===== src/rtl/dcache_icache_refill_arbiter_pkg.sv =====
// Shared cache-types package for the refill arbiter: requester ID and request
// payload types plus the microarchitectural constants they derive from.
package dcache_icache_refill_arbiter_pkg;

    localparam int unsigned CONF_DCACHE_MSHR_NUM      = 2;
    localparam int unsigned CONF_DCACHE_LINE_BYTE_NUM = 8;

    localparam int unsigned REFILL_REQ_NUM         = 1 + CONF_DCACHE_MSHR_NUM;
    localparam int unsigned REFILL_MAX_OUTSTANDING = 4;
    localparam int unsigned REFILL_ADDR_WIDTH      = 32;
    localparam int unsigned REFILL_LINE_WIDTH      = CONF_DCACHE_LINE_BYTE_NUM * 8;
    localparam int unsigned REFILL_ID_WIDTH =
        (REFILL_REQ_NUM > 1) ? $clog2(REFILL_REQ_NUM) : 1;

    typedef logic [REFILL_ID_WIDTH-1:0] RefillReqId;

    typedef struct packed {
        logic [REFILL_ADDR_WIDTH-1:0] addr;
        logic                         isWrite;
        logic [REFILL_LINE_WIDTH-1:0] wdata;
    } RefillReq;

    // (ptr + offset) mod n, valid for ptr < n and offset <= n.
    function automatic int unsigned rr_index(int unsigned ptr, int unsigned offset,
                                             int unsigned n);
        int unsigned idx;
        idx = ptr + offset;
        if (idx >= n) idx = idx - n;
        return idx;
    endfunction

endpackage


===== src/rtl/dcache_icache_refill_arbiter_if.sv =====
// Requester-side and memory-side signals of the refill arbiter. The master
// modport is the arbiter's view; slave is the surrounding environment.
interface dcache_icache_refill_arbiter_if #(
    parameter int unsigned REQ_NUM    = 3,
    parameter int unsigned ADDR_WIDTH = 32,
    parameter int unsigned LINE_WIDTH = 64
);
    logic [REQ_NUM-1:0]                 req_valid;
    logic [REQ_NUM-1:0][ADDR_WIDTH-1:0] req_addr;
    logic [REQ_NUM-1:0]                 req_is_write;
    logic [REQ_NUM-1:0][LINE_WIDTH-1:0] req_wdata;
    logic [REQ_NUM-1:0]                 req_grant;

    logic                  mem_req_valid;
    logic                  mem_req_ready;
    logic [ADDR_WIDTH-1:0] mem_req_addr;
    logic                  mem_req_is_write;
    logic [LINE_WIDTH-1:0] mem_req_wdata;
    logic                  mem_rsp_valid;
    logic [LINE_WIDTH-1:0] mem_rsp_data;

    logic [REQ_NUM-1:0]    rsp_valid;
    logic [LINE_WIDTH-1:0] rsp_data;

    modport master (
        input  req_valid, req_addr, req_is_write, req_wdata,
        input  mem_req_ready, mem_rsp_valid, mem_rsp_data,
        output req_grant, mem_req_valid, mem_req_addr, mem_req_is_write, mem_req_wdata,
        output rsp_valid, rsp_data
    );

    modport slave (
        output req_valid, req_addr, req_is_write, req_wdata,
        output mem_req_ready, mem_rsp_valid, mem_rsp_data,
        input  req_grant, mem_req_valid, mem_req_addr, mem_req_is_write, mem_req_wdata,
        input  rsp_valid, rsp_data
    );
endinterface


===== src/rtl/dcache_icache_refill_arbiter_refill_id_queue.sv =====
// In-order circular FIFO of requester IDs for transactions issued to memory
// and still awaiting their response.
module refill_id_queue
    import dcache_icache_refill_arbiter_pkg::*;
#(
    parameter int unsigned Depth   = REFILL_MAX_OUTSTANDING,
    parameter int unsigned IdWidth = $bits(RefillReqId)
) (
    input  logic                       clk,
    input  logic                       rst,
    input  logic                       push,
    input  logic [IdWidth-1:0]         push_id,
    input  logic                       pop,
    output logic [IdWidth-1:0]         head,
    output logic [$clog2(Depth+1)-1:0] count,
    output logic                       empty
);
    localparam int unsigned PtrWidth = (Depth > 1) ? $clog2(Depth) : 1;
    localparam int unsigned CntWidth = $clog2(Depth + 1);

    logic [IdWidth-1:0]  mem_q [Depth];
    logic [PtrWidth-1:0] wr_ptr_q, rd_ptr_q;
    logic [CntWidth-1:0] count_q;

    function automatic logic [PtrWidth-1:0] ptr_next(logic [PtrWidth-1:0] ptr);
        return (ptr == PtrWidth'(Depth - 1)) ? '0 : ptr + 1'b1;
    endfunction

    always_ff @(posedge clk) begin
        if (push) mem_q[wr_ptr_q] <= push_id;
    end

    always_ff @(posedge clk) begin
        if (rst) begin
            wr_ptr_q <= '0;
            rd_ptr_q <= '0;
            count_q  <= '0;
        end else begin
            if (push) wr_ptr_q <= ptr_next(wr_ptr_q);
            if (pop)  rd_ptr_q <= ptr_next(rd_ptr_q);
            if (push && !pop)      count_q <= count_q + 1'b1;
            else if (pop && !push) count_q <= count_q - 1'b1;
        end
    end

    assign head  = mem_q[rd_ptr_q];
    assign count = count_q;
    assign empty = (count_q == '0);

endmodule


===== src/rtl/dcache_icache_refill_arbiter.sv =====
// Round-robin arbiter sharing one refill/writeback memory port between the
// I-cache and the D-cache MSHRs, with in-order response routing.
module dcache_icache_refill_arbiter
    import dcache_icache_refill_arbiter_pkg::*;
#(
    parameter int unsigned REQ_NUM         = REFILL_REQ_NUM,
    parameter int unsigned MAX_OUTSTANDING = REFILL_MAX_OUTSTANDING,
    parameter int unsigned ADDR_WIDTH      = REFILL_ADDR_WIDTH,
    parameter int unsigned LINE_WIDTH      = REFILL_LINE_WIDTH
) (
    input  logic                           clk,
    input  logic                           rst,
    dcache_icache_refill_arbiter_if.master bus,
    output logic                           busy,
    output logic                           err
);
    localparam int unsigned IdWidth  = (REQ_NUM > 1) ? $clog2(REQ_NUM) : 1;
    localparam int unsigned CntWidth = $clog2(MAX_OUTSTANDING + 1);

    logic                  reg_valid_q;
    logic [IdWidth-1:0]    reg_id_q;
    logic [ADDR_WIDTH-1:0] reg_addr_q;
    logic                  reg_is_write_q;
    logic [LINE_WIDTH-1:0] reg_wdata_q;
    logic [IdWidth-1:0]    rr_ptr_q;
    logic                  err_q;

    logic                  any_valid;
    logic [IdWidth-1:0]    winner;
    logic [IdWidth-1:0]    cand;
    logic                  drain;
    logic                  capture;
    logic                  credit_ok;
    logic [CntWidth:0]     in_flight;
    logic                  q_pop;
    logic                  q_empty;
    logic [IdWidth-1:0]    q_head;
    logic [CntWidth-1:0]   q_count;

    // First valid requester after rr_ptr wins.
    always_comb begin
        any_valid = 1'b0;
        winner    = '0;
        cand      = '0;
        for (int unsigned i = 1; i <= REQ_NUM; i++) begin
            cand = IdWidth'(rr_index(32'(rr_ptr_q), i, REQ_NUM));
            if (!any_valid && bus.req_valid[cand]) begin
                any_valid = 1'b1;
                winner    = cand;
            end
        end
    end

    assign drain = reg_valid_q && bus.mem_req_ready;

    // Draining only moves an entry from the register to the queue, and a
    // same-cycle pop is not counted, so credit uses start-of-cycle occupancy.
    assign in_flight = {1'b0, q_count} + {{CntWidth{1'b0}}, reg_valid_q};
    assign credit_ok = in_flight < (CntWidth + 1)'(MAX_OUTSTANDING);
    assign capture   = any_valid && (!reg_valid_q || drain) && credit_ok;
    assign q_pop     = bus.mem_rsp_valid && !q_empty;

    always_comb begin
        bus.req_grant = '0;
        if (capture) bus.req_grant[winner] = 1'b1;
    end

    always_comb begin
        bus.rsp_valid = '0;
        if (q_pop) bus.rsp_valid[q_head] = 1'b1;
    end

    always_ff @(posedge clk) begin
        if (rst) begin
            reg_valid_q    <= 1'b0;
            reg_id_q       <= '0;
            reg_addr_q     <= '0;
            reg_is_write_q <= 1'b0;
            reg_wdata_q    <= '0;
            rr_ptr_q       <= IdWidth'(REQ_NUM - 1);
            err_q          <= 1'b0;
        end else begin
            if (capture) begin
                reg_valid_q    <= 1'b1;
                reg_id_q       <= winner;
                reg_addr_q     <= bus.req_addr[winner];
                reg_is_write_q <= bus.req_is_write[winner];
                reg_wdata_q    <= bus.req_wdata[winner];
                rr_ptr_q       <= winner;
            end else if (drain) begin
                reg_valid_q <= 1'b0;
            end
            if (bus.mem_rsp_valid && q_empty) err_q <= 1'b1;
        end
    end

    refill_id_queue #(
        .Depth   (MAX_OUTSTANDING),
        .IdWidth (IdWidth)
    ) u_id_queue (
        .clk     (clk),
        .rst     (rst),
        .push    (drain),
        .push_id (reg_id_q),
        .pop     (q_pop),
        .head    (q_head),
        .count   (q_count),
        .empty   (q_empty)
    );

    assign bus.mem_req_valid    = reg_valid_q;
    assign bus.mem_req_addr     = reg_addr_q;
    assign bus.mem_req_is_write = reg_is_write_q;
    assign bus.mem_req_wdata    = reg_wdata_q;
    assign bus.rsp_data         = bus.mem_rsp_data;
    assign busy                 = reg_valid_q || !q_empty;
    assign err                  = err_q;

endmodule


===== src/flat_wrapper.sv =====
// flat-port wrapper written by rule: the top's interface ports become plain ports
module dcache_icache_refill_arbiter_flat import dcache_icache_refill_arbiter_pkg::*;
#(
    parameter int unsigned REQ_NUM         = REFILL_REQ_NUM,
    parameter int unsigned MAX_OUTSTANDING = REFILL_MAX_OUTSTANDING,
    parameter int unsigned ADDR_WIDTH      = REFILL_ADDR_WIDTH,
    parameter int unsigned LINE_WIDTH      = REFILL_LINE_WIDTH
)
  (clk, rst, busy, err, bus_req_valid, bus_req_addr, bus_req_is_write, bus_req_wdata, bus_mem_req_ready, bus_mem_rsp_valid, bus_mem_rsp_data, bus_req_grant, bus_mem_req_valid, bus_mem_req_addr, bus_mem_req_is_write, bus_mem_req_wdata, bus_rsp_valid, bus_rsp_data);
  dcache_icache_refill_arbiter_if #(.REQ_NUM(REQ_NUM), .ADDR_WIDTH(ADDR_WIDTH), .LINE_WIDTH(LINE_WIDTH)) bus_i ();
  input  logic clk;
  input  logic rst;
  output logic busy;
  output logic err;
  input wire logic [$bits(bus_i.req_valid)-1:0] bus_req_valid;
  input wire logic [$bits(bus_i.req_addr)-1:0] bus_req_addr;
  input wire logic [$bits(bus_i.req_is_write)-1:0] bus_req_is_write;
  input wire logic [$bits(bus_i.req_wdata)-1:0] bus_req_wdata;
  input wire logic [$bits(bus_i.mem_req_ready)-1:0] bus_mem_req_ready;
  input wire logic [$bits(bus_i.mem_rsp_valid)-1:0] bus_mem_rsp_valid;
  input wire logic [$bits(bus_i.mem_rsp_data)-1:0] bus_mem_rsp_data;
  output wire logic [$bits(bus_i.req_grant)-1:0] bus_req_grant;
  output wire logic [$bits(bus_i.mem_req_valid)-1:0] bus_mem_req_valid;
  output wire logic [$bits(bus_i.mem_req_addr)-1:0] bus_mem_req_addr;
  output wire logic [$bits(bus_i.mem_req_is_write)-1:0] bus_mem_req_is_write;
  output wire logic [$bits(bus_i.mem_req_wdata)-1:0] bus_mem_req_wdata;
  output wire logic [$bits(bus_i.rsp_valid)-1:0] bus_rsp_valid;
  output wire logic [$bits(bus_i.rsp_data)-1:0] bus_rsp_data;
  assign bus_i.req_valid = bus_req_valid;
  assign bus_i.req_addr = bus_req_addr;
  assign bus_i.req_is_write = bus_req_is_write;
  assign bus_i.req_wdata = bus_req_wdata;
  assign bus_i.mem_req_ready = bus_mem_req_ready;
  assign bus_i.mem_rsp_valid = bus_mem_rsp_valid;
  assign bus_i.mem_rsp_data = bus_mem_rsp_data;
  assign bus_req_grant = bus_i.req_grant;
  assign bus_mem_req_valid = bus_i.mem_req_valid;
  assign bus_mem_req_addr = bus_i.mem_req_addr;
  assign bus_mem_req_is_write = bus_i.mem_req_is_write;
  assign bus_mem_req_wdata = bus_i.mem_req_wdata;
  assign bus_rsp_valid = bus_i.rsp_valid;
  assign bus_rsp_data = bus_i.rsp_data;
  dcache_icache_refill_arbiter #(.REQ_NUM(REQ_NUM), .MAX_OUTSTANDING(MAX_OUTSTANDING), .ADDR_WIDTH(ADDR_WIDTH), .LINE_WIDTH(LINE_WIDTH)) u_core (.clk(clk), .rst(rst), .bus(bus_i), .busy(busy), .err(err));
endmodule

===== config.mk =====
export PLATFORM = asap7
export DESIGN_NAME = dcache_icache_refill_arbiter_flat
export DESIGN_NICKNAME = d
export VERILOG_FILES = /design/src/rtl/dcache_icache_refill_arbiter_pkg.sv /design/src/rtl/dcache_icache_refill_arbiter_if.sv /design/src/rtl/dcache_icache_refill_arbiter_refill_id_queue.sv /design/src/rtl/dcache_icache_refill_arbiter.sv /design/src/flat_wrapper.sv
export SDC_FILE = /design/constraint.sdc
export NUM_CORES = 1
export LEC_CHECK = 0
export ABC_CLOCK_PERIOD_IN_PS = 180
export BUFFER_PORTS_ARGS = -buffer_cell BUFx2_ASAP7_75t_R
export CAP_MARGIN = 25
export CORE_MARGIN = 0.75
export CORE_UTILIZATION = 42
export CORNER = BC
export CTS_CLUSTER_SIZE = 24
export DETAILED_ROUTE_END_ITERATION = 10
export PLACE_DENSITY = 0.9
export SYNTH_ARGS = -nofsm -noshare
export SYNTH_HDL_FRONTEND = slang
export SYNTH_SLANG_ARGS = --single-unit

===== constraint.sdc =====
# times in ps, capacitances in fF
create_clock -name clk -period 180 [get_ports clk]
set_input_delay 27 -clock clk [delete_from_list [all_inputs] [get_ports clk]]
set_output_delay 27 -clock clk [all_outputs]
set_load 5 [all_outputs]

===== asap7_excerpts/config.mk =====
# From asap7/config.mk (excerpt)
# A value set with ?= is a default, which the design's own settings replace.
export DONT_USE_CELLS          = *x1p*_ASAP7* *xp*_ASAP7*
export DONT_USE_CELLS          += SDF* ICG*
export MIN_ROUTING_LAYER       ?= M2
export MIN_CLK_ROUTING_LAYER   ?= M4
export MAX_ROUTING_LAYER       ?= M7

===== asap7_excerpts/tech.lef =====
# From asap7/lef/asap7_tech_1x_201209.lef (excerpt)
LAYER M2
  TYPE ROUTING ;
  DIRECTION HORIZONTAL ;
  WIDTH 0.018 ;
  PITCH 0.045 0.036 ;
END M2
LAYER M3
  TYPE ROUTING ;
  DIRECTION VERTICAL ;
  PITCH 0.036 ;
  WIDTH 0.018 ;
END M3
LAYER M4
  TYPE ROUTING ;
  DIRECTION HORIZONTAL ;
  PITCH 0.048 ;
  WIDTH 0.024 ;
END M4
LAYER M5
  TYPE ROUTING ;
  DIRECTION VERTICAL ;
  PITCH 0.048 ;
  WIDTH 0.024 ;
END M5
LAYER M6
  TYPE ROUTING ;
  DIRECTION HORIZONTAL ;
  PITCH 0.064 ;
  WIDTH 0.032 ;
END M6
LAYER M7
  TYPE ROUTING ;
  DIRECTION VERTICAL ;
  PITCH 0.064 ;
  WIDTH 0.032 ;
  TYPE ROUTING ;
  DIRECTION VERTICAL ;
END M7
# From asap7/lef/asap7sc7p5t_28_R_1x_220121a.lef (excerpt)
SITE asap7sc7p5t
  CLASS CORE ;
  SIZE 0.054 BY 0.270 ;
END asap7sc7p5t

===== asap7_excerpts/setRC.tcl =====
# From asap7/setRC.tcl (excerpt)
# kohm/um and fF/um, for estimates until the routed wires are extracted.
set_layer_rc -layer M2 -resistance 4.62311E-02 -capacitance 1.84542E-01
set_layer_rc -layer M3 -resistance 3.63251E-02 -capacitance 1.53955E-01
set_layer_rc -layer M4 -resistance 2.03083E-02 -capacitance 1.89434E-01
set_layer_rc -layer M5 -resistance 1.93005E-02 -capacitance 1.71593E-01
set_layer_rc -layer M6 -resistance 1.18619E-02 -capacitance 1.76146E-01
set_layer_rc -layer M7 -resistance 1.25311E-02 -capacitance 1.47030E-01
set_wire_rc -signal -resistance 3.23151E-02 -capacitance 1.73323E-01
set_wire_rc -clock -resistance 5.13971E-02 -capacitance 1.44549E-01

===== asap7_excerpts/cells.lib =====
/* Parts of the Liberty data used for synthesis and timing (excerpt, values as in the source). It
   holds, for a selection of cell families, the type with the most instances after synthesis of the
   first run. Some cells of the worst setup path after layout of the first run are included. Some of
   that path's arcs have their delay table, in full. Of an arc's conditions, only those that set its
   delay on the path are kept. The other tables are samples, cut to their first index points. Units
   and nominal conditions, the same in each file, are given once. Other cells, attributes and tables
   are omitted. */
/* asap7/lib/NLDM/asap7sc7p5t_INVBUF_RVT_FF_nldm_220122.lib.gz */
library (asap7sc7p5t_INVBUF_RVT_FF_nldm_211120) {
  delay_model : table_lookup;
  capacitive_load_unit (1,ff);
  leakage_power_unit : "1pW";
  time_unit : "1ps";
  voltage_unit : "1V";
  input_threshold_pct_fall : 50;
  input_threshold_pct_rise : 50;
  nom_temperature : 0;
  nom_voltage : 0.77;
  output_threshold_pct_fall : 50;
  output_threshold_pct_rise : 50;
  slew_lower_threshold_pct_fall : 10;
  slew_lower_threshold_pct_rise : 10;
  slew_upper_threshold_pct_fall : 90;
  slew_upper_threshold_pct_rise : 90;
  operating_conditions (PVT_0P77V_0C) {
    process : 1;
    temperature : 0;
    voltage : 0.77;
  }
  lu_table_template (delay_template_7x7_x1) {
    variable_1 : input_net_transition;
    variable_2 : total_output_net_capacitance;
  }
  cell (BUFx2_ASAP7_75t_R) {
    area : 0.0729;
    leakage_power () {
      value : 86.9786;
    }
    pin (Y) {
      direction : output;
      function : "A";
    }
    pin (A) {
      direction : input;
      capacitance : 0.577042;
    }
  }
  cell (BUFx6f_ASAP7_75t_R) {
    area : 0.1458;
    pin (Y) {
      direction : output;
      function : "A";
      timing () {
        related_pin : "A";
        timing_sense : positive_unate;
        timing_type : combinational;
        cell_fall (delay_template_7x7_x1) {
          index_1 ("5, 10, 20, 40, 80, 160, 320");
          index_2 ("2.88, 5.76, 11.52, 23.04, 46.08, 92.16, 184.32");
          values ( \
            "11.6621, 13.293, 16.0337, 20.8956, 30.1405, 48.369, 84.7359", \
            "13.3651, 14.9841, 17.745, 22.5971, 31.841, 50.0699, 86.4332", \
            "16.4406, 18.0847, 20.795, 25.6444, 34.9128, 53.1437, 89.5148", \
            "20.8547, 22.59, 25.426, 30.38, 39.6808, 57.9089, 94.2168", \
            "27.0463, 28.9333, 31.9833, 37.1106, 46.4456, 64.7215, 101.006", \
            "35.7222, 37.8226, 41.1084, 46.4533, 55.8543, 74.0139, 110.301", \
            "48.2373, 50.5824, 54.2681, 60.1279, 69.7688, 87.9994, 124.265" \
          );
        }
      }
    }
    pin (A) {
      direction : input;
      capacitance : 1.33316;
    }
  }
  cell (INVx1_ASAP7_75t_R) {
    area : 0.04374;
    leakage_power () {
      value : 32.6162;
    }
    pin (Y) {
      direction : output;
      function : "!A";
    }
    pin (A) {
      direction : input;
      capacitance : 0.683716;
    }
  }
}
/* asap7/lib/NLDM/asap7sc7p5t_OA_RVT_FF_nldm_211120.lib.gz */
library (asap7sc7p5t_OA_RVT_FF_nldm_211120) {
  lu_table_template (delay_template_7x7_x1) {
    variable_1 : input_net_transition;
    variable_2 : total_output_net_capacitance;
  }
  cell (OA21x2_ASAP7_75t_R) {
    area : 0.10206;
    leakage_power () {
      value : 118.393;
    }
    pin (Y) {
      direction : output;
      function : "(A1 * B) + (A2 * B)";
      timing () {
        related_pin : "B";
        timing_sense : positive_unate;
        timing_type : combinational;
        when : "(A1 * !A2)";
        cell_fall (delay_template_7x7_x1) {
          index_1 ("5, 10, 20, 40, 80, 160, 320");
          index_2 ("1.44, 2.88, 5.76, 11.52, 23.04, 46.08, 92.16");
          values ( \
            "12.4676, 14.6307, 18.3546, 25.2463, 38.6877, 65.4517, 118.922", \
            "14.1212, 16.2854, 20.017, 26.9148, 40.3613, 67.126, 120.6", \
            "17.225, 19.4093, 23.1649, 30.0666, 43.5334, 70.2897, 123.764", \
            "21.69, 24.0173, 27.8848, 34.8689, 48.3291, 75.099, 128.561", \
            "27.9384, 30.4455, 34.4915, 41.5522, 55.0825, 81.8697, 135.299", \
            "36.5596, 39.3269, 43.6932, 50.9602, 64.507, 91.2314, 144.748", \
            "48.8549, 52.0634, 56.8968, 64.5998, 78.3291, 105.145, 158.617" \
          );
        }
      }
    }
    pin (A1) {
      direction : input;
      capacitance : 0.618357;
    }
    pin (A2) {
      direction : input;
      capacitance : 0.64849;
    }
    pin (B) {
      direction : input;
      capacitance : 0.636321;
    }
  }
}
/* asap7/lib/NLDM/asap7sc7p5t_SIMPLE_RVT_FF_nldm_211120.lib.gz */
library (asap7sc7p5t_SIMPLE_RVT_FF_nldm_250407) {
  cell (AND3x1_ASAP7_75t_R) {
    area : 0.08748;
    cell_leakage_power : 64.4823;
    leakage_power () {
      value : 64.4823;
    }
    pin (Y) {
      direction : output;
      function : "(A * B * C)";
    }
    pin (A) {
      direction : input;
      capacitance : 0.653322;
    }
    pin (B) {
      direction : input;
      capacitance : 0.612447;
    }
    pin (C) {
      direction : input;
      capacitance : 0.645417;
    }
  }
}
/* asap7/lib/NLDM/asap7sc7p5t_SEQ_RVT_FF_nldm_220123.lib */
library (asap7sc7p5t_SEQ_RVT_FF_nldm_220123) {
  power_lut_template (passive_power_template_7x1) {
    variable_1 : input_transition_time;
  }
  cell (DFFHQNx1_ASAP7_75t_R) {
    area : 0.2916;
    leakage_power () {
      value : 150.698;
    }
    pin (QN) {
      direction : output;
      function : "IQN";
    }
    pin (CLK) {
      direction : input;
      capacitance : 0.52201;
      internal_power () {
        when : "(!D * !QN)";
        fall_power (passive_power_template_7x1) {
          index_1 ("5, 10");
          values ( \
            "0.729938, 0.724046" \
          );
        }
      }
    }
    pin (D) {
      direction : input;
      capacitance : 0.62135;
    }
    ff (IQN,IQNN) {
      clocked_on : "CLK";
      next_state : "!D";
    }
  }
}

Word-level counts from Yosys, hierarchy flattened
Memory sizes are Yosys's and may differ from the RTL's. A register that Yosys moved wholly into a read port is not among the register bits.
Cells that the tools add are included.
{"block": "totals", "regBits": 110, "ramBits": 8, "inputBits": 362, "output_inout_bits": 170, "n_memories": 1}
{"name": "u_core.u_id_queue.mem_q", "words": 4, "width": 2, "rd": 1, "rd_clocked_by_memory_dff": 1, "wr": 1, "line": "dcache_icache_refill_arbiter_refill_id_queue.sv:21", "rtl": "logic [IdWidth-1:0] mem_q [Depth];"}
{"block": "op_classes", "n_addsub": 11, "order_cmp": 11, "eq_ne": 2, "mux": 37, "reduce_logical": 22}
{"cell": "64-bit binary-select mux with 2-bit select", "count": 1}
{"cell": "32-bit binary-select mux with 2-bit select", "count": 1}
{"cell": "64-bit 2-to-1 mux", "count": 1}
{"cell": "32-bit 2-to-1 mux", "count": 1}
{"cell": "2-bit 2-to-1 mux", "count": 10}
{"cell": "2-bit by 3-bit less-than comparator with 1-bit output, second input constant", "count": 5}
{"cell": "1-bit 2-to-1 mux", "count": 13}
{"cell": "3-bit 2-to-1 mux", "count": 4}
{"cell": "1-bit logical AND", "count": 11}
{"cell": "3-bit by 2-bit >= comparator with 1-bit output, second input constant", "count": 3}
{"cell": "1-bit binary-select mux with 2-bit select", "count": 4}
{"cell": "2-bit by 2-bit adder with 3-bit output, second input constant", "count": 2}
{"cell": "1-bit logical NOT", "count": 6}
{"cell": "2-bit subtractor, second input constant", "count": 3}
{"cell": "2-bit by 1-bit adder with 2-bit output, second input constant", "count": 2}
{"cell": "3-bit by 1-bit adder with 4-bit output", "count": 1}
{"cell": "1-bit demux with 2-bit select", "count": 2}
{"cell": "2-bit equality test, second input constant", "count": 2}
{"cell": "2-bit by 1-bit >= comparator with 1-bit output, second input constant", "count": 2}
{"cell": "4-bit by 3-bit less-than comparator with 1-bit output, second input constant", "count": 1}
{"cell": "2-bit nonzero test", "count": 2}
{"cell": "2-bit by 1-bit adder with 3-bit output, second input constant", "count": 1}
{"cell": "3-bit by 1-bit adder with 3-bit output, second input constant", "count": 1}
{"cell": "3-bit logical NOT", "count": 1}
{"cell": "other kinds (2)", "count": 3}

Logic depth before layout (Yosys ltp)
Gate-level depths: netlist of the first run.
{"block": "depth", "depth_word": 17, "mapped_depth": 9}

Cells and area by module
Synthesis of the first run repeated with hierarchy kept, for this count alone.
{"block": "hier_totals", "hier_cells": 1129, "area_unflattened_um2": 146.704}
{"mod": "dcache_icache_refill_arbiter", "instances": 1, "cells_each": 1042, "area_each_um2": 135.448, "seq_area_each_um2": 29.743}
{"mod": "refill_id_queue", "instances": 1, "cells_each": 87, "area_each_um2": 11.256, "seq_area_each_um2": 4.957}

Worst setup path after synthesis of the first run
No wires, ideal clock.
{"block": "synth_path", "kind": "register -> register", "startpoint": "register u_core.reg_valid_q (netlist: u_core.bus.mem_req_valid)", "endpoint": "register u_core.rr_ptr_q[0]", "setup_time_ps": 14.9, "arrival_ps": 194.8, "slack_ps": -29.7, "path_stages_with_launch": 7, "synth_period_minus_slack_ps": 209.7, "cell_sequence": "DFFHQNx1 INVx2 AOI221x1 BUFx6f AND4x2 AO21x1 AND2x4"}
{"block": "synth_via", "elab_chain_len": 4}
{"item": "from (decl)", "line": "dcache_icache_refill_arbiter.sv:20", "rtl": "logic reg_valid_q;"}
{"item": "from (signal assigned)", "line": "dcache_icache_refill_arbiter.sv:75", "rtl": "reg_valid_q <= 1'b0;"}
{"item": "from (signal assigned)", "line": "dcache_icache_refill_arbiter.sv:84", "rtl": "reg_valid_q <= 1'b1;"}
{"item": "from (signal assigned)", "line": "dcache_icache_refill_arbiter.sv:91", "rtl": "reg_valid_q <= 1'b0;"}
{"item": "parallel branches: the longest is 3 deep, another holds 3-bit by 1-bit adder with 4-bit output"}
{"item": "1-bit logical AND *", "line": "dcache_icache_refill_arbiter.sv:60", "rtl": "assign capture = any_valid && (!reg_valid_q || drain) && credit_ok;"}
{"item": "to (signal assigned)", "line": "dcache_icache_refill_arbiter.sv:80", "rtl": "rr_ptr_q <= IdWidth'(REQ_NUM - 1);"}
{"item": "to (signal assigned)", "line": "dcache_icache_refill_arbiter.sv:89", "rtl": "rr_ptr_q <= winner;"}
{"item": "to (decl)", "line": "dcache_icache_refill_arbiter.sv:25", "rtl": "logic [IdWidth-1:0] rr_ptr_q;"}
Every way passes the cells marked *.
A chain may end at the register's enable or synchronous reset.

Worst setup path in the final report of the first run
{"block": "layout_path", "startpoint": "register u_core.rr_ptr_q[0]", "endpoint": "output port bus_req_grant[0]"}
{"block": "layout_via", "elab_chain_len": 17}
{"item": "2-bit by 1-bit adder with 3-bit output", "line": "dcache_icache_refill_arbiter_pkg.sv:27", "rtl": "idx = ptr + offset;"}
{"item": "3-bit by 2-bit >= comparator with 1-bit output / 2-bit subtractor (equally long branches)", "line": "dcache_icache_refill_arbiter_pkg.sv:28", "rtl": "if (idx >= n) idx = idx - n;"}
{"item": "2-bit 2-to-1 mux", "line": "dcache_icache_refill_arbiter_pkg.sv:28"}
{"item": "1-bit binary-select mux with 2-bit select", "line": "dcache_icache_refill_arbiter.sv:47", "rtl": "if (!any_valid && bus.req_valid[cand]) begin"}
{"item": "1-bit 2-to-1 mux (implied by the code)", "line": "dcache_icache_refill_arbiter.sv:47"}
{"item": "1-bit 2-to-1 mux", "line": "dcache_icache_refill_arbiter.sv:47"}
{"item": "1-bit logical NOT", "line": "dcache_icache_refill_arbiter.sv:47"}
{"item": "1-bit logical AND", "line": "dcache_icache_refill_arbiter.sv:47"}
{"item": "1-bit 2-to-1 mux", "line": "dcache_icache_refill_arbiter.sv:47"}
{"item": "1-bit logical NOT", "line": "dcache_icache_refill_arbiter.sv:47"}
{"item": "1-bit logical AND", "line": "dcache_icache_refill_arbiter.sv:47"}
{"item": "2-bit 2-to-1 mux", "line": "dcache_icache_refill_arbiter.sv:47"}
{"item": "2-bit by 3-bit less-than comparator with 1-bit output (implied by the code) / 2-bit by 1-bit >= comparator with 1-bit output (equally long branches)", "line": "dcache_icache_refill_arbiter.sv:65", "rtl": "if (capture) bus.req_grant[winner] = 1'b1;"}
{"item": "1-bit logical AND (implied by the code)", "line": "dcache_icache_refill_arbiter.sv:65"}
{"item": "1-bit 2-to-1 mux (implied by the code)", "line": "dcache_icache_refill_arbiter.sv:65"}
{"item": "1-bit demux with 2-bit select", "line": "dcache_icache_refill_arbiter.sv:65"}
{"item": "3-bit 2-to-1 mux *", "line": "dcache_icache_refill_arbiter.sv:65"}
{"item": "to (decl)", "line": "flat_wrapper.sv:22", "rtl": "output wire logic [$bits(bus_i.req_grant)-1:0] bus_req_grant;"}
Mark *: on every way between the ends. The rest lies on a longest branch, timed or not. The select of a mux whose other input is x is not followed.

The excerpt's cells in the synthesized netlist of the first run
{"cell_type": "OA21x2", "count": 205, "area_um2": 20.922}
{"cell_type": "AND3x1", "count": 200, "area_um2": 17.496}
{"cell_type": "BUFx2", "count": 147, "area_um2": 10.716}
{"cell_type": "DFFHQNx1", "count": 119, "area_um2": 34.700}
{"cell_type": "INVx1", "count": 114, "area_um2": 4.986}
{"cell_type": "BUFx6f", "count": 5, "area_um2": 0.729}
{"cell_type": "other types (21)", "count": 291, "area_um2": 28.212}
{"cell_type": "all cells", "count": 1081, "area_um2": 117.763}

Slew, load and delay along the final worst setup path of the first run
With extracted wires. A load is pins plus wire; the timer also models wire resistance, so a delay can differ from the table's value at that load.
{"block": "layout_path_start", "kind": "register -> output", "launch_clock_arrival_ps": 61.5}
{"cell_type": "DFFHQNx2", "arc": "CLK to QN", "edges": "rise to fall", "input_wire_delay_ps": 0.0, "in_slew_ps": 11.2, "fanout": 6, "load_cap_fF": 7.49, "cell_delay_ps": 55.2}
{"cell_type": "OAI21x1", "arc": "A2 to Y", "edges": "fall to rise", "input_wire_delay_ps": 0.3, "in_slew_ps": 33.9, "fanout": 2, "load_cap_fF": 1.86, "cell_delay_ps": 16.2}
{"cell_type": "AO221x2", "arc": "B1 to Y", "edges": "rise to rise", "input_wire_delay_ps": 0.2, "in_slew_ps": 22.7, "fanout": 2, "load_cap_fF": 3.41, "cell_delay_ps": 29.6}
{"cell_type": "NOR2x2", "arc": "B to Y", "edges": "rise to fall", "input_wire_delay_ps": 0.2, "in_slew_ps": 17.0, "fanout": 2, "load_cap_fF": 3.27, "cell_delay_ps": 11.2}
{"cell_type": "BUFx6f", "arc": "A to Y", "edges": "fall to fall", "input_wire_delay_ps": 0.5, "in_slew_ps": 15.3, "fanout": 2, "load_cap_fF": 1.69, "cell_delay_ps": 14.3}
{"cell_type": "OA21x2", "arc": "B to Y", "edges": "fall to fall", "input_wire_delay_ps": 0.1, "in_slew_ps": 5.0, "fanout": 1, "load_cap_fF": 1.58, "cell_delay_ps": 12.6}
{"cell_type": "BUFx6f", "arc": "A to Y", "edges": "fall to fall", "input_wire_delay_ps": 0.2, "in_slew_ps": 8.5, "fanout": 1, "load_cap_fF": 5.47, "cell_delay_ps": 14.0}
{"block": "layout_path_end", "arrival_ps": 216.9, "t_required_ps": 153.0, "slack_ps": -63.9}

==> impl_metrics.py, run 1 <==
metrics = {
    "place": {
        "detailed_place_hpwl_um": 2820,
        "port_buffers": 403,
        "globalplace.congestion": 0.585,
    },
    "worst_hold_path": {
        "whs_path_depth": 4,
        "hp-class": "input pin to register",
    },
    "finish": {
        "finish.utilization_pct": 60.9,
        "antenna_cells": 0,
        "layout-drive-gt1-share_pct": 56.3,
        "final_nets": 1874,
        "syn2layout_area_growth_pct": 42.1,
    },
    "logic_synthesis": {
        "syn_area_um2": 118,
        "synth.avg_cell_area_um2": 0.109,
        "synthesis.nets": 1443,
        "yosysWarnings": 1,
        "ys_seq_area_share_pct": 29.5,
        "syn-instance-count": 1081,
        "ys_ff_latch": 119,
        "netlist-cell-type-count": 27,
    },
    "floorplan": {
        "initial_core_util_pct": 42.9,
        "dieArea_um2": 333,
        "core-area_um2": 275,
        "num_io_pins": 532,
        "die_w_um": 18.2,
        "num_rows": 61,
        "fp.dieH_um": 18.2,
    },
    "timing": {
        "fin_worst_skew_ps": 3.76,
        "slew_violations": 0,
        "post-route-min-period_ps": 244,
        "finalCritPeriodShare_pct": 135,
        "tightest_slew_ps": 139,
        "hold_viol": 0,
        "fmax_mhz": 4100,
        "setup_viol": 106,
        "setup_tns_ps": -4920,
        "rsz0062_at_grt": "yes",
        "fin_ws_ps": -63.9,
        "maxSlewHeadroom_pct": 56.5,
    },
    "worst_setup_path": {
        "arrival_ps": 217,
        "critPathKind": "register to output pin",
        "crit_path_end_kind": "output pin",
        "ff2ff_path_depth": 11,
        "critPathMaxStageDelay_ps": 55,
        "crit_required_ps": 153,
        "cp_slowest_cell": "DFFHQNx2",
        "crit_chain": "OAI21x1 -> AO221x2 -> NOR2x2 -> BUFx6f -> OA21x2 -> BUFx6f",
        "crit_fanout": 6,
        "start_kind": "register",
        "cpMostUsedCell": "BUFx6f",
    },
    "drt": {
        "avgViaCountPerCell": 7.55,
        "drtAntennaViolNets": 0,
        "dr_total_vias": 12433,
        "drt_first_pass_iters": 4,
        "post_drt_wl_per_cell_um": 2.46,
        "drc": 0,
        "routed_wl_um": 4050,
        "drt_iter0_markers": 225,
    },
    "global_route": {
        "grt_usage_pct": 13.9,
        "grt_overflow": 0,
        "grt_pass1_vias": 11499,
        "grt_max_degree": 55,
        "grt_pass1_wl_um": 5950,
    },
    "run_status": {
        "violations": "setup timing",
        "status": "complete, but fails checks",
    },
    "clock_tree": {
        "cts_buffers": 17,
        "root_buffer": "BUFx4",
        "clk_latency_ps": 63,
        "cts_max_level": 4,
        "cts_tree": "built",
        "clk_path_buf_depth": 2,
        "clkSinkCount": 119,
        "path_clk_slew_ps": 13,
    },
    "power": {
        "power_switching_mw": 1.42,
        "clockPowerShare_pct": 34.0,
        "vdd.ir_drop.worst_mv": 16.4,
        "leakage_nw": 125,
        "p_sw_share_pct": 30.1,
        "internal-power_mw": 3.30,
        "power.total_mw": 4.72,
        "comb_power_share_pct": 39.0,
        "seqPwrFrac_pct": 27.1,
        "powerDensity_nw_per_um2": 28200,
    },
    "run": {
        "timing.max_cap.violations": 0,
    },
}
==> registers in the layout, indices dropped and copies added (netlist names), named ones only <==
| signal | count |
|---|---|
| u_core.u_id_queue.rd_ptr_q | 2 |
| u_core.bus.mem_req_addr | 32 |
| u_core.bus.mem_req_valid | 1 |
| u_core.bus.mem_req_wdata | 64 |
| u_core.rr_ptr_q | 2 |
| u_core.bus.mem_req_is_write | 1 |
| u_core.u_id_queue.wr_ptr_q | 2 |
| u_core.u_id_queue.count | 3 |
| u_core.err | 1 |
| u_core.u_id_queue.mem_q | 8 |
| u_core.reg_id_q | 1 |
==> cell type report <==
| class | instances | area, um2 |
|---|---|---|
| multi-input combinational | 674 | 65.0 |
| sequential | 119 | 34.7 |
| tap | 122 | 3.56 |
| clock inverter | 6 | 0.773 |
| timing repair buffer | 585 | 51.5 |
| fill | 1195 | 107 |
| inverter | 115 | 5.09 |
| clock buffer | 26 | 6.69 |
==> path summary, 6_finish.rpt <==
| path | start | endpoint | slack [ps] |
|---|---|---|---|
| worst max-delay path | u_core.rr_ptr_q[0] | bus_req_grant[0] | -64 |
| worst min-delay path | bus_mem_req_ready | u_core.bus.mem_req_valid | 2 |
| worst max register to register | u_core.rr_ptr_q[0] | u_core.bus.mem_req_wdata[0] | -55 |
| worst min register to register | u_core.reg_id_q[1] | u_core.reg_id_q[1] | 45 |
==> power groups by stage <==
stage / clock network [mW] / registers, mW / logic [mW]
finish: 1.60 / 1.28 / 1.84
global route: 1.64 / 1.28 / 1.89
CTS: 1.60 / 1.28 / 1.77
detailed placement: 0 / 1.30 / 1.61
global placement: 0 / 1.30 / 1.60
floorplan: 0 / 1.30 / 1.26
==> repair_timing <==
item	CTS	global route
setup buffers	25	9
cloned	13	6
pin swaps	63	111
hold endpoints to repair	43	15
resized for setup	80	41
hold buffers	42	16
endpoints found under the setup margin	107	113
==> per-stage QoR <==
| stage | instances | setup WS, ps | instance area [um2] | hold slack, ps |
|---|---|---|---|---|
| after floorplan | 1081 | -27.2 | 118 | 21.7 |
| after global placement | 1511 | -21.9 | 147 | 40.8 |
| final | 1647 | -63.9 | 167 | 2.15 |
| after global routing | 1647 | -72.0 | 167 | 0.0169 |
| after CTS | 1620 | -65.9 | 164 | 0.0328 |
| after detailed placement | 1511 | -25.6 | 147 | 40.8 |
==> layout by cell type, fill, tap and decap left out, types with 3 or more instances in the layout <==
master,count
BUFx2,453
OA21x2,205
AND3x1,199
DFFHQNx1,117
INVx1,112
AO21x1,103
AND4x1,99
BUFx6f,61
BUFx3,47
NAND2x1,17
BUFx10,17
BUFx12f,16
OA211x2,7
AND2x2,7
BUFx24,6
BUFx4f,6
OR3x1,5
OAI21x1,4
NOR2x1,4
AOI21x1,4
XNOR2x2,4
INVx3,3
NOR2x2,3
AND2x4,3
BUFx12,3
INVx5,3
==> logic make-up after synthesis <==
logic type	synth area share (%)
buffers and inverters	15.6
DFF	29.5
AOI/OAI and AO/OA	27.3
xor gates and xnor gates	0.545
and+or+nand+nor	27.1
==> per-layer routing <==
layer / vias up / wire [um] / global-route usage (%)
M5: 54 / 242 / 5.66
M2: 6185 / 1270 / 30.5
M1: 4573 / - / -
M4: 315 / 691 / 6.36
M6: 0 / 29 / 1.00
M7: - / 0 / 0
M3: 1306 / 1820 / 25.3
==> Yosys cell counts (all sizes together) <==
cell	instances	share of area, %
AOI221	1	0.17
INV	115	4.3
NAND2	19	1.5
BUF	173	11
XNOR2	4	0.54
AND4	100	8.7
AOI211	1	0.15
DFFHQN	119	29
AO21	103	7.7
NOR2	7	0.62
OA211	7	0.69
OAI21	4	0.40
OA21	205	18
OR2	1	0.074
OR3	7	0.52
AND2	10	0.84
AND3	200	15
AO221	1	0.12
AOI21	4	0.40
==> critical path, delay by kind of cell, from the launching register on <==
family                 cells  cell delay (ps)
AO/OA/AOI/OAI              3               58
buffers and inverters      2               28
flip-flops                 1               55
AND/OR/NAND/NOR            1               11
Power figures use the tool's default switching activity.
==> run 2, diff against run 1 <==
--- a/config.mk
+++ b/config.mk
@@ -5,15 +5,15 @@
 export SDC_FILE = /design/constraint.sdc
 export NUM_CORES = 1
 export LEC_CHECK = 0
-export ABC_CLOCK_PERIOD_IN_PS = 180
+export ABC_CLOCK_PERIOD_IN_PS = 280
 export BUFFER_PORTS_ARGS = -buffer_cell BUFx2_ASAP7_75t_R
 export CAP_MARGIN = 25
-export CORE_MARGIN = 0.75
-export CORE_UTILIZATION = 42
+export CORE_AREA = 0.8 0.8 17.3 17.5
 export CORNER = BC
 export CTS_CLUSTER_SIZE = 24
 export DETAILED_ROUTE_END_ITERATION = 10
-export PLACE_DENSITY = 0.9
+export DIE_AREA = 0 0 18.1 18.3
+export PLACE_DENSITY = 0.89
 export SYNTH_ARGS = -nofsm -noshare
 export SYNTH_HDL_FRONTEND = slang
 export SYNTH_SLANG_ARGS = --single-unit
==> constraint.sdc (replaced) <==
# times in ps, capacitances in fF
create_clock -name clk -period 280 [get_ports clk]
set_input_delay 42 -clock clk [delete_from_list [all_inputs] [get_ports clk]]
set_output_delay 42 -clock clk [all_outputs]
set_load 5 [all_outputs]
==> impl_metrics.py, run 2 (synthesis results as in run 1) <==
metrics = {
    "global_route": {
        "grt_overflow": 0,
        "grt_pass1_vias": 10452,
        "grt_pass1_wl_um": 5280,
        "grtUsagem3_pct": 22.3,
        "grt_use_m4_pct": 5.77,
        "grt_usage_pct": 12.2,
        "busiest_layer": "M2",
        "grtUsagem2_pct": 27.7,
        "grt_max_degree": 101,
    },
    "timing": {
        "setup_tns_ps": -1414,
        "rsz0062_at_grt": "no",
        "fmax_mhz": 3150,
        "fin_worst_skew_ps": 4.94,
        "hold_viol": 0,
        "maxSlewHeadroom_pct": -11.2,
        "finalCritPeriodShare_pct": 114,
        "fin_ws_ps": -37.8,
        "slew_violations": 40,
        "tightest_slew_ps": 356,
        "setup_viol": 51,
        "post-route-min-period_ps": 318,
    },
    "place": {
        "globalplace.congestion": 0.582,
        "dpl_worst_slack_ps": 39.9,
        "port_buffers": 403,
        "detailed_place_hpwl_um": 2560,
    },
    "worst_setup_path": {
        "reg2reg_from": "u_core.rr_ptr_q[0]",
        "startpoint": "u_core.rr_ptr_q[0]",
        "cp_slowest_cell": "DFFHQNx2",
        "crit_fanout": 100,
        "cpLargestDelayFamily": "compound AO/OA/AOI/OAI gates",
        "arrival_ps": 376,
        "crit_chain": "BUFx3 -> OAI21x1 -> AO221x2 -> BUFx6f -> AO21x1 -> OA21x2",
        "path_buf_inv": 2,
        "crit_required_ps": 339,
        "crit_path_end_kind": "register",
        "start_kind": "register",
        "critPathKind": "register to register",
        "critPathMaxStageDelay_ps": 54,
    },
    "drt": {
        "drt_first_pass_iters": 4,
        "dr_wl_m4_um": 612,
        "dr_total_vias": 11324,
        "post_drt_wl_per_cell_um": 2.36,
        "avgViaCountPerCell": 7.57,
        "drt_iter0_markers": 211,
        "routed_wl_um": 3530,
        "wl_m2_um": 1170,
        "drc": 0,
        "drtAntennaViolNets": 0,
        "dr_wl_m3_um": 1530,
    },
    "clock_tree": {
        "cts_max_level": 4,
        "cts_tree": "built",
        "clk_path_buf_depth": 2,
        "clkSinkCount": 119,
        "clk_latency_ps": 63,
        "path_clk_slew_ps": 12,
        "root_buffer": "BUFx4",
        "cts_buffers": 17,
    },
    "finish": {
        "layout-drive-gt1-share_pct": 51.2,
        "final_common_cell": "BUFx2",
        "largest_reg_flops": 64,
        "final_cell_mix": "405 x BUFx2, 205 x OA21x2, 200 x AND3x1",
        "final_nets": 1722,
        "syn2layout_area_growth_pct": 25.1,
        "antenna_cells": 0,
    },
    "run": {
        "timing.max_cap.violations": 0,
    },
    "floorplan": {
        "fp.dieH_um": 18.3,
        "num_io_pins": 532,
        "initial_core_util_pct": 43.4,
        "die_w_um": 18.1,
        "num_rows": 61,
        "core-area_um2": 271,
        "dieArea_um2": 331,
    },
    "power": {
        "leakage_nw": 101,
        "vdd.ir_drop.worst_mv": 7.69,
        "powerDensity_nw_per_um2": 18300,
    },
    "worst_hold_path": {
        "hp-class": "input pin to register",
        "hp-start": "rst",
    },
    "run_status": {
        "violations": "slew limit, setup timing",
        "status": "complete, but fails checks",
    },
}
run 2: stage by stage:
| step | instances | hold slack [ps] | power, mW | utilization [%] | area, um2 |
|---|---|---|---|---|---|
| detailed placement | 1458 | 45.4 | 1.81 | 51.8 | 141 |
| floorplan | 1081 | 36.7 | 1.64 | - | 118 |
| CTS | 1492 | 1.83 | 2.68 | 54.2 | 147 |
| global placement | 1458 | 45.3 | 1.80 | 51.8 | 141 |
| finish | 1495 | 3.05 | 2.69 | 54.3 | 147 |
| global route | 1495 | 1.35 | 2.75 | 54.3 | 147 |
run 2: repair_timing:
| action | 4_1_cts | 5_1_grt |
|---|---|---|
| hold buffers | 1 | 0 |
| pin swaps | 0 | 1 |
| hold endpoints to repair | 2 | 0 |
| resized for setup | 4 | 1 |
| gates cloned | 0 | 0 |
| setup buffers | 1 | 3 |
| endpoints found under the setup margin | 3 | 5 |
run 2: tightest hold or removal path, delay by kind of cell:
kind | cells | cell delay (ps)
AOI/OAI and AO/OA | 1 | 7
buffers and inverters | 2 | 26
run 2: area by class of cell:
cell class	count	area, um2
clock buffer	23	5.22
clock inverter	9	0.875
fill	1401	124
inverter	115	5.06
multi-input combinational	674	64.8
sequential	119	34.7
tap	122	3.56
timing repair buffer	433	33.1
run 2: path summary, 6_finish.rpt:
kind,end,slack [ps],cells after the start
worst min-delay path,u_core.u_id_queue.wr_ptr_q[0],3,3
worst max register to register,u_core.bus.mem_req_wdata[33],-38,6
worst max-delay path,u_core.bus.mem_req_wdata[33],-38,6
worst min register to register,u_core.u_id_queue.mem_q[3][0],46,2
run 2: layer usage:
layer | vias up | part of all wire [%]
M1 | 4269 | -
M2 | 5598 | 33
M3 | 1106 | 43
M4 | 305 | 17
M5 | 42 | 5.9
M6 | 4 | 0.37
M7 | - | 0
run 2: power breakdown:
group / total, mW / switching [mW] / internal, mW
Combinational: 0.989 / 0.496 / 0.493
Clock: 0.878 / 0.322 / 0.556
Sequential: 0.823 / 0.0429 / 0.780
Total: 2.69 / 0.861 / 1.83
==> run 3, diff against run 2 <==
--- a/config.mk
+++ b/config.mk
@@ -14,6 +14,7 @@
 export DETAILED_ROUTE_END_ITERATION = 10
 export DIE_AREA = 0 0 18.1 18.3
 export PLACE_DENSITY = 0.89
+export SETUP_SLACK_MARGIN = 50.0
 export SYNTH_ARGS = -nofsm -noshare
 export SYNTH_HDL_FRONTEND = slang
 export SYNTH_SLANG_ARGS = --single-unit
==> impl_metrics.py, run 3 (synthesis results as in run 1) <==
metrics = {
    "run_status": {
        "status": "complete, no violations",
    },
    "floorplan": {
        "initial_core_util_pct": 43.4,
        "core-area_um2": 271,
        "fp.dieH_um": 18.3,
        "die_w_um": 18.1,
        "dieArea_um2": 331,
        "num_rows": 61,
        "num_io_pins": 532,
    },
    "finish": {
        "final_common_cell": "BUFx2",
        "fin_area_um2": 152,
        "layout-drive-gt1-share_pct": 52.6,
        "syn2layout_area_growth_pct": 28.8,
        "largest_reg_flops": 64,
        "final_nets": 1747,
        "final_cell_mix": "399 x BUFx2, 205 x OA21x2, 199 x AND3x1",
        "instances_no_fill": 1520,
        "antenna_cells": 0,
    },
    "drt": {
        "drc": 0,
        "post_drt_wl_per_cell_um": 2.44,
        "drt_first_pass_iters": 4,
        "drt_iter0_markers": 220,
        "routed_wl_um": 3710,
        "drtAntennaViolNets": 0,
        "dr_total_vias": 11506,
        "avgViaCountPerCell": 7.57,
    },
    "place": {
        "globalplace.congestion": 0.582,
        "dpl_worst_slack_ps": 39.9,
        "placed_area_um2": 141,
        "dpl.cell_count": 1458,
        "detailed_place_hpwl_um": 2560,
        "port_buffers": 403,
    },
    "clock_tree": {
        "cts_max_level": 4,
        "clk_path_buf_depth": 2,
        "clk_latency_ps": 63,
        "cts_tree": "built",
        "path_clk_slew_ps": 12,
        "root_buffer": "BUFx4",
        "clkSinkCount": 119,
        "cts_buffers": 17,
    },
    "timing": {
        "post-route-min-period_ps": 256,
        "maxSlewHeadroom_pct": 53.4,
        "fin_ws_ps": 24.3,
        "tightest_slew_ps": 149,
        "hold_viol": 0,
        "setup_tns_ps": 0,
        "rsz0062_at_grt": "yes",
        "fin_worst_skew_ps": 4.87,
        "finalCritPeriodShare_pct": 91.3,
        "setup_viol": 0,
        "slew_violations": 0,
        "fmax_mhz": 3910,
    },
    "global_route": {
        "grt_pass1_vias": 10622,
        "grt_pass1_wl_um": 5460,
        "grt_usage_pct": 12.8,
        "grt_max_degree": 101,
        "grt_overflow": 0,
    },
    "worst_setup_path": {
        "start_kind": "register",
        "critPathKind": "register to output pin",
        "crit_path_end_kind": "output pin",
        "crit_fanout": 6,
        "arrival_ps": 214,
        "crit_required_ps": 238,
    },
    "power": {
        "vdd.ir_drop.worst_mv": 7.68,
        "leakage_nw": 106,
        "powerDensity_nw_per_um2": 18100,
    },
    "worst_hold_path": {
        "hp-class": "input pin to register",
    },
    "run": {
        "timing.max_cap.violations": 0,
    },
}
## run 3: changes by cell type in the layout (fill, tap and decap cells not counted), sizes merged
| cell | change |
|---|---|
| BUF | +25 |
## run 3: per-stage QoR
stage / power (mW) / hold WS [ps] / util (%)
2_1_floorplan: 1.64 / 36.7 / -
6_report: 2.74 / 2.92 / 55.9
5_1_grt: 2.81 / 1.35 / 55.9
3_5_place_dp: 1.81 / 45.4 / 51.8
4_1_cts: 2.72 / 1.83 / 55.3
3_3_place_gp: 1.80 / 45.3 / 51.8
## run 3: layout make-up
| type | instances | area [um2] |
|---|---|---|
| inverter | 115 | 5.07 |
| tap | 122 | 3.56 |
| fill | 1395 | 120 |
| sequential | 119 | 34.8 |
| timing repair buffer | 458 | 37.3 |
| multi-input combinational | 674 | 65.0 |
| clock inverter | 9 | 0.875 |
| clock buffer | 23 | 5.22 |
## run 3: final timing paths
path | start | endpoint | slack [ps] | depth (start not counted)
max | u_core.rr_ptr_q[0] | bus_req_grant[0] | 24 | 6
max reg2reg | u_core.rr_ptr_q[0] | u_core.bus.mem_req_addr[25] | 52 | 8
min reg2reg | u_core.reg_id_q[1] | u_core.reg_id_q[1] | 46 | 1
min | rst | u_core.u_id_queue.wr_ptr_q[0] | 3 | 3
## run 3: power breakdown
group	switching (mW)	internal (mW)	total, mW
sequential	0.0427	0.782	0.825
clock	0.323	0.556	0.879
combinational	0.511	0.529	1.04
## run 3: per-layer routing
metal | GRT usage, % | wire [um] | up-vias | share of wire (%)
M1 | - | - | 4319 | -
M2 | 29.3 | 1220 | 5649 | 33
M3 | 23.5 | 1610 | 1189 | 43
M4 | 5.55 | 655 | 303 | 18
M5 | 4.45 | 212 | 42 | 5.7
M6 | 0.534 | 13 | 4 | 0.35
M7 | 0 | 0 | - | 0
## run 3: what timing repair did
item | CTS | global route
pin swaps | 12 | 14
cloned | 5 | 3
hold buffers | 1 | 0
setup buffers | 17 | 4
resized for setup | 30 | 22
endpoints found under the setup margin | 38 | 82
hold endpoints to repair | 2 | 0
## run 3: worst max-delay path, cell delays in order, from the launching register on
cell and delay (ps):
DFFHQNx2 53, NAND2x1 8, OA211x2 34, BUFx6f 17, NOR2x2 7, OA21x2 17
BUFx6f 14
